[src/rtl/banked_mem_arbiter.sv]
// Multi-bank shared-memory arbiter: one round-robin grant per bank per cycle, one-cycle latency.
// Optional per-core stall counters are enabled with `define BANKED_MEM_ARB_STALL_CNT_EN.
module banked_mem_arbiter #(
  parameter int unsigned NUM_CORES   = 4,
  parameter int unsigned BANK_SEL_W  = 2,
  parameter int unsigned WORD_ADDR_W = 6,
  parameter int unsigned DATA_W      = 8
) (
  input  logic                                          clk,
  input  logic                                          reset,
  input  logic [2*NUM_CORES-1:0]                        enable,
  input  logic [NUM_CORES*(BANK_SEL_W+WORD_ADDR_W)-1:0] addr,
  input  logic [NUM_CORES*DATA_W-1:0]                   wr_data,
  output logic [NUM_CORES*DATA_W-1:0]                   rd_data,
  output logic [NUM_CORES-1:0]                          ready
`ifdef BANKED_MEM_ARB_STALL_CNT_EN
  ,
  output logic [NUM_CORES*16-1:0]                       stall_cnt
`endif
);

  localparam int unsigned NUM_BANKS = 2 ** BANK_SEL_W;
  localparam int unsigned ADDR_W    = BANK_SEL_W + WORD_ADDR_W;
  localparam int unsigned DEPTH     = 2 ** WORD_ADDR_W;
  localparam int unsigned CORE_W    = (NUM_CORES > 1) ? $clog2(NUM_CORES) : 1;

  logic [NUM_CORES-1:0]        eligible;
  logic [NUM_CORES-1:0]        is_write;
  logic [NUM_CORES-1:0]        grant;
  logic [BANK_SEL_W-1:0]       bank_sel   [NUM_CORES];
  logic [WORD_ADDR_W-1:0]      word_addr  [NUM_CORES];

  logic [NUM_BANKS-1:0]        bank_gnt;
  logic [CORE_W-1:0]           bank_gnt_id [NUM_BANKS];
  logic [NUM_BANKS-1:0]        bank_we;
  logic [WORD_ADDR_W-1:0]      bank_waddr  [NUM_BANKS];
  logic [DATA_W-1:0]           bank_wdata  [NUM_BANKS];
  logic [DATA_W-1:0]           bank_rdata  [NUM_BANKS];

  logic [CORE_W-1:0]           ptr_q       [NUM_BANKS];
  // Last cycle's grants: doubles as the ready pulse and the eligibility mask.
  logic [NUM_CORES-1:0]        grant_q;
  logic [NUM_CORES*DATA_W-1:0] rd_data_d, rd_data_q;
  logic [DATA_W-1:0]           mem_q       [NUM_BANKS][DEPTH];

  always_comb begin
    for (int c = 0; c < NUM_CORES; c++) begin
      eligible[c]  = (enable[2*c +: 2] != 2'b00) && !grant_q[c];
      is_write[c]  = enable[2*c+1];
      bank_sel[c]  = addr[c*ADDR_W+WORD_ADDR_W +: BANK_SEL_W];
      word_addr[c] = addr[c*ADDR_W +: WORD_ADDR_W];
    end
  end

  // Per-bank round-robin search starting just above the bank's last winner.
  always_comb begin
    logic [CORE_W-1:0] idx;
    idx = '0;
    for (int b = 0; b < NUM_BANKS; b++) begin
      bank_gnt[b]    = 1'b0;
      bank_gnt_id[b] = '0;
      for (int k = 1; k <= NUM_CORES; k++) begin
        idx = CORE_W'((int'(ptr_q[b]) + k) % NUM_CORES);
        if (!bank_gnt[b] && eligible[idx] && (bank_sel[idx] == BANK_SEL_W'(b))) begin
          bank_gnt[b]    = 1'b1;
          bank_gnt_id[b] = idx;
        end
      end
    end
  end

  always_comb begin
    for (int c = 0; c < NUM_CORES; c++) begin
      grant[c] = eligible[c] && bank_gnt[bank_sel[c]] &&
                 (bank_gnt_id[bank_sel[c]] == CORE_W'(c));
    end
  end

  always_comb begin
    for (int b = 0; b < NUM_BANKS; b++) begin
      bank_we[b]    = bank_gnt[b] && is_write[bank_gnt_id[b]];
      bank_waddr[b] = word_addr[bank_gnt_id[b]];
      bank_wdata[b] = wr_data[int'(bank_gnt_id[b])*DATA_W +: DATA_W];
      bank_rdata[b] = mem_q[b][bank_waddr[b]];
    end
  end

  always_comb begin
    rd_data_d = '0;
    for (int c = 0; c < NUM_CORES; c++) begin
      if (grant[c] && !is_write[c]) begin
        rd_data_d[c*DATA_W +: DATA_W] = bank_rdata[bank_sel[c]];
      end
    end
  end

  // Bank storage is deliberately not cleared by reset.
  always_ff @(posedge clk) begin
    for (int b = 0; b < NUM_BANKS; b++) begin
      if (!reset && bank_we[b]) begin
        mem_q[b][bank_waddr[b]] <= bank_wdata[b];
      end
    end
  end

  always_ff @(posedge clk) begin
    if (reset) begin
      for (int b = 0; b < NUM_BANKS; b++) begin
        ptr_q[b] <= CORE_W'(NUM_CORES - 1);
      end
      grant_q   <= '0;
      rd_data_q <= '0;
    end else begin
      for (int b = 0; b < NUM_BANKS; b++) begin
        if (bank_gnt[b]) begin
          ptr_q[b] <= bank_gnt_id[b];
        end
      end
      grant_q   <= grant;
      rd_data_q <= rd_data_d;
    end
  end

  assign ready   = grant_q;
  assign rd_data = rd_data_q;

`ifdef BANKED_MEM_ARB_STALL_CNT_EN
  logic [15:0] stall_q [NUM_CORES];

  always_ff @(posedge clk) begin
    if (reset) begin
      for (int c = 0; c < NUM_CORES; c++) begin
        stall_q[c] <= '0;
      end
    end else begin
      for (int c = 0; c < NUM_CORES; c++) begin
        if (eligible[c] && !grant[c] && (stall_q[c] != 16'hFFFF)) begin
          stall_q[c] <= stall_q[c] + 16'd1;
        end
      end
    end
  end

  always_comb begin
    for (int c = 0; c < NUM_CORES; c++) begin
      stall_cnt[c*16 +: 16] = stall_q[c];
    end
  end
`endif

endmodule

[config.mk]
export PLATFORM = asap7
export DESIGN_NAME = banked_mem_arbiter
export DESIGN_NICKNAME = d
export VERILOG_FILES = /design/src/rtl/banked_mem_arbiter.sv
export SDC_FILE = /design/constraint.sdc
export NUM_CORES = 2
export LEC_CHECK = 0
export BUFFER_PORTS_ARGS = -buffer_cell BUFx2_ASAP7_75t_R
export CAP_MARGIN = 10
export CELL_PAD_IN_SITES_DETAIL_PLACEMENT = 2
export CELL_PAD_IN_SITES_GLOBAL_PLACEMENT = 2
export CORE_UTILIZATION = 33
export CORNER = TC
export DETAILED_ROUTE_END_ITERATION = 10
export PLACE_DENSITY_LB_ADDON = 0.1
export SLEW_MARGIN = 20
export SYNTH_ARGS = -nofsm -noshare
export SYNTH_HDL_FRONTEND = slang
export SYNTH_SLANG_ARGS = --single-unit
export TNS_END_PERCENT = 10
[constraint.sdc]
# times in ps, capacitances in fF
create_clock -name clk -period 950 [get_ports clk]
set_clock_uncertainty 5 [all_clocks]
set_input_delay 95 -clock clk [delete_from_list [all_inputs] [get_ports clk]]
set_output_delay 95 -clock clk [all_outputs]
set_load 1 [all_outputs]
## Word-level counts from Yosys, hierarchy flattened

Memory sizes are Yosys's and may differ from the RTL's.
Index checks and enable logic that the tools add are counted.

| storage, ports and cells | value |
|---|---|
| bits in registers | 36 |
| output and inout bits | 36 |
| memories kept | 2 |
| RAM bits | 2,056 |
| logic and storage cells | 434 |

| operators by class | value |
|---|---|
| add/sub/neg operators | 16 |
| $lt $le $gt $ge | 56 |
| bitwise gates (word level) | 36 |
| reduce and logical (&&, ||, !) cells | 90 |
| eq/ne operators | 15 |
| shift operators | 4 |
| muxes and demuxes | 210 |

Memories:

| name | depth | width | read ports | clocked after memory_dff | write ports | line | RTL |
|---|---|---|---|---|---|---|---|
| mem_q | 4 | 512 | 4 | 0 | 4 | 44 | `logic [DATA_W-1:0] mem_q [NUM_BANKS][DEPTH];` |
| ptr_q | 4 | 2 | 4 | 0 | 4 | 40 | `logic [CORE_W-1:0] ptr_q [NUM_BANKS];` |

Operators by type and width:

| cell | number |
|---|---|
| 512-bit 2-to-1 mux | 4 |
| 8-bit binary-select mux with 6-bit select | 4 |
| 8-bit demux with 6-bit select | 4 |
| 8-bit 2-to-1 mux | 20 |
| 32-bit by 6-bit indexed part select with 8-bit output | 4 |
| 2-bit 2-to-1 mux | 60 |
| 2-bit binary-select mux with 2-bit select | 20 |
| 3-bit greater-or-equal comparator (second input constant) | 24 |
| 2-bit by 3-bit < comparator with 1-bit output (second input constant) | 24 |
| 2-bit inverter with 3-bit output | 24 |
| 8-bit binary-select mux with 2-bit select | 4 |
| 1-bit 2-to-1 mux | 58 |
| 1-bit logical AND | 56 |
| 1-bit binary-select mux with 2-bit select | 24 |
| 6-bit binary-select mux with 2-bit select | 4 |
| 6-bit 2-to-1 mux | 8 |
| 7-bit greater-or-equal comparator (second input constant) | 4 |
| 7-bit by 1-bit < comparator with 1-bit output (second input constant) | 4 |
| 6-bit inverter with 7-bit output | 4 |
| 1-bit logical NOT | 21 |
| 2-bit == test (second input constant) | 10 |
| 2-bit by 1-bit adder with 2-bit output (second input constant) | 8 |
| 2-bit adder (second input constant) | 8 |
| 2-bit by 1-bit == test with 1-bit output (second input constant) | 5 |
| other kinds (5) | 21 |

## Logic depth before layout (Yosys ltp)

| depth | value |
|---|---|
| depth after elaboration | 31 |
| mapped depth | 19 |
| mapped depth without buffers | 13 |

## Worst setup path before layout

Ideal clock, no wire load.

| timing path | value |
|---|---|
| path kind | input -> register |
| from | input port addr[6] |
| to | register rd_data_q[9], in the netlist rd_data[9] |
| stages | 16 |
| required time | 938.6 ps |
| buffers on the path | 4 |
| setup time | 6.4 ps |
| arrival time | 624.0 ps |
| slack | 314.6 ps |
| cells stage by stage | BUFx2 -> INVx1 -> AND3x1 -> AO221x1 -> OAI21x1 -> BUFx3 -> AND3x1 -> OR4x1 -> BUFx3 -> BUFx2 -> OA211x2 -> OA211x2 -> OR5x1 -> OR3x1 -> OA211x2 -> AO221x1 |

| on the way | value |
|---|---|
| longest elaborated chain between the ends | 29 |

RTL lines:

| item | line | RTL |
|---|---|---|
| from (decl) | 12 | `input logic [NUM_CORES*(BANK_SEL_W+WORD_ADDR_W)-1:0] addr,` |
| 2-bit binary-select mux with 2-bit select | 64 | `if (!bank_gnt[b] && eligible[idx] && (bank_sel[idx] == BANK_SEL_W'(b))) begin` |
| 2-bit 2-to-1 mux (not written as such) (2 in series) | 64 |  |
| 2-bit == test (tied with other cells) | 64 |  |
| 1-bit logical AND | 64 |  |
| 1-bit 2-to-1 mux | 64 |  |
| 1-bit logical NOT | 64 |  |
| 1-bit logical AND (2 in series) | 64 |  |
| 1-bit 2-to-1 mux | 64 |  |
| (+8 left out) | n/a |  |
| 2-bit inverter with 3-bit output (not written as such) | 82 | `bank_waddr[b] = word_addr[bank_gnt_id[b]];` |
| 6-bit binary-select mux with 2-bit select | 82 |  |
| 6-bit 2-to-1 mux (not written as such) (2 in series) | 82 |  |
| 6-bit inverter with 7-bit output (not written as such) | 84 | `bank_rdata[b] = mem_q[b][bank_waddr[b]];` |
| 8-bit binary-select mux with 6-bit select | 84 |  |
| 8-bit 2-to-1 mux (not written as such) (2 in series) | 84 |  |
| 8-bit binary-select mux with 2-bit select | 92 | `rd_data_d[c*DATA_W +: DATA_W] = bank_rdata[bank_sel[c]];` |
| 8-bit 2-to-1 mux (not written as such) (2 in series) | 92 |  |
| to (signal assigned) | 120 | `rd_data_q <= rd_data_d;` |
| to (decl) | 43 | `logic [NUM_CORES*DATA_W-1:0] rd_data_d, rd_data_q;` |

Parallel ways exist; a longest one is shown, timed or not. The select of a mux whose other input is x is not followed.
A chain may end at the register's enable or synchronous reset.

## Worst setup path in the final report

| timing path | value |
|---|---|
| from | register grant_q[3], in the netlist ready[3] |
| to | register rd_data_q[8], in the netlist rd_data[8] |

| on the way | value |
|---|---|
| longest elaborated chain between the ends | 29 |

RTL lines:

| item | line | RTL |
|---|---|---|
| from (decl) | 42 | `logic [NUM_CORES-1:0] grant_q;` |
| from (signal assigned) | 119 | `grant_q <= grant;` |
| 1-bit logical NOT * | 48 | `eligible[c] = (enable[2*c +: 2] != 2'b00) && !grant_q[c];` |
| 1-bit logical AND * | 48 |  |
| 1-bit binary-select mux with 2-bit select | 64 |  |
| 1-bit 2-to-1 mux (not written as such) | 64 |  |
| 1-bit logical AND | 64 |  |
| 1-bit 2-to-1 mux | 64 |  |
| 1-bit logical NOT | 64 |  |
| 1-bit logical AND (2 in series) | 64 |  |
| (+9 left out) | n/a |  |
| 2-bit inverter with 3-bit output (not written as such) | 82 |  |
| 6-bit binary-select mux with 2-bit select | 82 |  |
| 6-bit 2-to-1 mux (not written as such) (2 in series) | 82 |  |
| 6-bit inverter with 7-bit output (not written as such) | 84 |  |
| 8-bit binary-select mux with 6-bit select | 84 |  |
| 8-bit 2-to-1 mux (not written as such) (2 in series) | 84 |  |
| 8-bit binary-select mux with 2-bit select | 92 |  |
| 8-bit 2-to-1 mux (not written as such) (2 in series) | 92 |  |

Mark *: on every way between the ends. The rest lies on a longest branch, timed or not. The select of a mux whose other input is x is not followed.

==> results.ini <==
[outcome]
status=complete, no violations

[pwr]
cellInternalPower_mw=7.37
peakVddDrop_mv=1.97
leakage_nw=1540
clkPwrFrac=0.244
comb_power_share=0.360
swShare=0.329
p_sw_mw=3.61
power.density_nw_per_um2=7070
seq_power_share=0.396

[worst_setup_path]
r2r_end=rd_data[8]$_SDFF_PP0_
r2r_cells=15
r2r_start=ready[3]$_SDFF_PP0_
path_max_fanout=66
critPathRequiredTime_ps=1053
rrSetupSlack_ps=82
crit_start=ready[3]$_SDFF_PP0_
critical_path_class=register to register
cp-start-kind=register
crit_arrival_ps=971
end_kind=register

[floorplanning]
die_h_um=69.8
start_util=0.332
row_count=250
design.core.area_sq_um=4570
die_area_sq_um=4870
io_pins=110
die_w_um=69.8

[route]
avgViaCountPerCell=9.06
first_iter_violations=2077
wl_um=48800
ant_nets=0
first_pass_iters=4
post_drt_wl_per_cell_um=4.19
num_vias=105688
drcViolationCount=0

[grt]
m3_usage=0.248
grt_pass1_wl_um=67800
grt_busiest_layer=M2
groute.usage.overall=0.116
grt_pass1_vias=96767
grt_start_max_net_pins=133
grt_use_m4=0.0223
grt-ovfl-total=0
m2_usage=0.271

[timing]
slew_headroom=0.118
setup_violations=0
slew_violations=0
finalSetupTns_ps=0
rsz0062_at_grt=no
fmax_ghz=1.15
min_period_ps=868
layout_worst_path_cycle_share=0.913
hold_violations=0
worst_pin_slew_ps=282

[clock_network]
cts_setup_buffers=0
cts-root-buf=BUFx16f
htreeDepth=4
numCtsBuffers=135
clkTransAtPathRegs_ps=17
cts_tree=built
clk_latency_ps=129
clk_path_buf_depth=4
cts_resized=0
cts_sinks=2092
cts_hold_buf=5

[synth]
ys_seq_elements=2092
syn_area_sq_um=1520
synth.avg_cell_area_sq_um=0.131
yosysWarnings=1
syn_inst=11567
synth.largest_area_cell=DFFHQNx1
synthFlopType=DFFHQNx1
syn_nets=11641
synth_area_leaders=DFFHQNx1, OA21x2, NAND2x1
synth.top_cells.by_count=NAND2x1, DFFHQNx1, OA21x2
ys_seq_area_frac=0.403
synth_async_sr_flop_share=0
yosysTopAreaCellShare=0.403
ys_types=39
yosysMostFrequentCell=NAND2x1

[layout]
nets=10888
nFillCells=23972
final_layout_size_suffix_gt1_frac=0.361
area_growth_pct=2.58
final_cells=11659
diodes=0
fin_util=0.340

[placed_design]
dp_hpwl_um=32400
dp_cells=11417
gp_congestion=0.612
port_buffers=109

[worst_hold_path]
min_path_type=primary input to register
min_to=rd_data[16]$_SDFF_PP0_
hold_depth=3
hold_start=addr[23]

[job]
max_cap_violations=0

-- sequential cells by signal, indices dropped and copies added, names as in the netlist --
| register | cells |
|---|---|
| ready | 4 |
| rd_data | 32 |
| mem_q | 2048 |
| ptr_q | 8 |
-- worst max-delay path, stage by stage, from the launching register on --
cell and delay [ps]:
DFFHQNx1 85, OA211x2 75, AOI22x1 29, AOI221x1 79
OA211x2 84, OR4x1 69, BUFx3 44, BUFx10 35
AND2x2 45, AO221x1 34, OAI21x1 15, AO22x1 42
OR5x1 34, OR5x1 54, OA211x2 43, AO221x1 22
-- cells in the final DEF, fill, tap and decap left out, types with 26 or more instances in the layout --
cell      instances
OR4x1            38
AND5x1           97
AO221x1         203
OR3x1           167
AND2x2          739
NOR2x1          235
NAND2x1        2271
INVx1           244
AOI21x1          90
OAI21x1         146
OA21x2         1985
BUFx4f           26
OAI22x1          42
AO22x1           53
BUFx2           130
BUFx6f           65
DFFHQNx1       2092
OR5x1            27
AOI211x1        103
OR2x2           196
OA211x2         236
AO211x2         142
AO32x1           68
OA33x2           70
BUFx3           111
BUFx10           30
AND3x1          415
BUFx24          137
AO21x1          635
-- cells by family after synthesis --
group                  Yosys count  synth area share
and+or+nand+nor               4215             0.247
AOI/OAI and AO/OA             3818             0.285
buffers and inverters         1442            0.0656
DFF                           2092             0.403
-- stage by stage --
step | instance area, sq um | hold slack [ps] | power, mW | worst slack [ps]
after floorplan | 1520 | 58.0 | 7.64 | 315
final | 1550 | 31.4 | 11.0 | 82.4
after global routing | 1550 | 17.7 | 11.3 | 59.8
after global placement | 1480 | 59.0 | 8.34 | 63.8
after CTS | 1550 | 0.792 | 11.0 | 98.9
after detailed placement | 1480 | 59.3 | 8.38 | 51.1
-- power groups by stage --
stage / Clock [mW] / Sequential [mW] / Combinational, mW
global route: 2.79 / 4.38 / 4.13
floorplan: 0 / 4.38 / 3.26
global placement: 0 / 4.43 / 3.91
detailed placement: 0 / 4.44 / 3.94
CTS: 2.71 / 4.35 / 3.96
finish: 2.69 / 4.35 / 3.95
-- layer usage --
metal,share of wire,routed length (um),vias to the layer above
M7,0.00012,6,-
M6,0.00010,5,2
M5,0.022,1070,8
M4,0.056,2750,473
M3,0.50,24400,3806
M2,0.42,20500,63217
M1,-,-,38182
-- area by class of cell --
| cell class | instances | area (sq um) | area share |
|---|---|---|---|
| multi-input cells | 8033 | 806 | 0.519 |
| flip-flops and latches | 2092 | 610 | 0.392 |
| clock buffers | 210 | 71.0 | 0.0457 |
| repair buffers | 308 | 32.8 | 0.0211 |
| well taps | 752 | 21.9 | 0.0141 |
| inverters | 244 | 10.7 | 0.00687 |
| clock inverters | 20 | 2.04 | 0.00131 |
-- worst max path at each step --
stage                            endpoint  slack (ps)  depth (start not counted)
finish              rd_data[8]$_SDFF_PP0_          82                         15
global route        rd_data[8]$_SDFF_PP0_          60                         15
global placement    rd_data[8]$_SDFF_PP0_          64                         16
floorplan           rd_data[9]$_SDFF_PP0_         315                         16
CTS                 rd_data[8]$_SDFF_PP0_          99                         15
detailed placement  rd_data[8]$_SDFF_PP0_          51                         16
(Power assumes the default switching activity.)
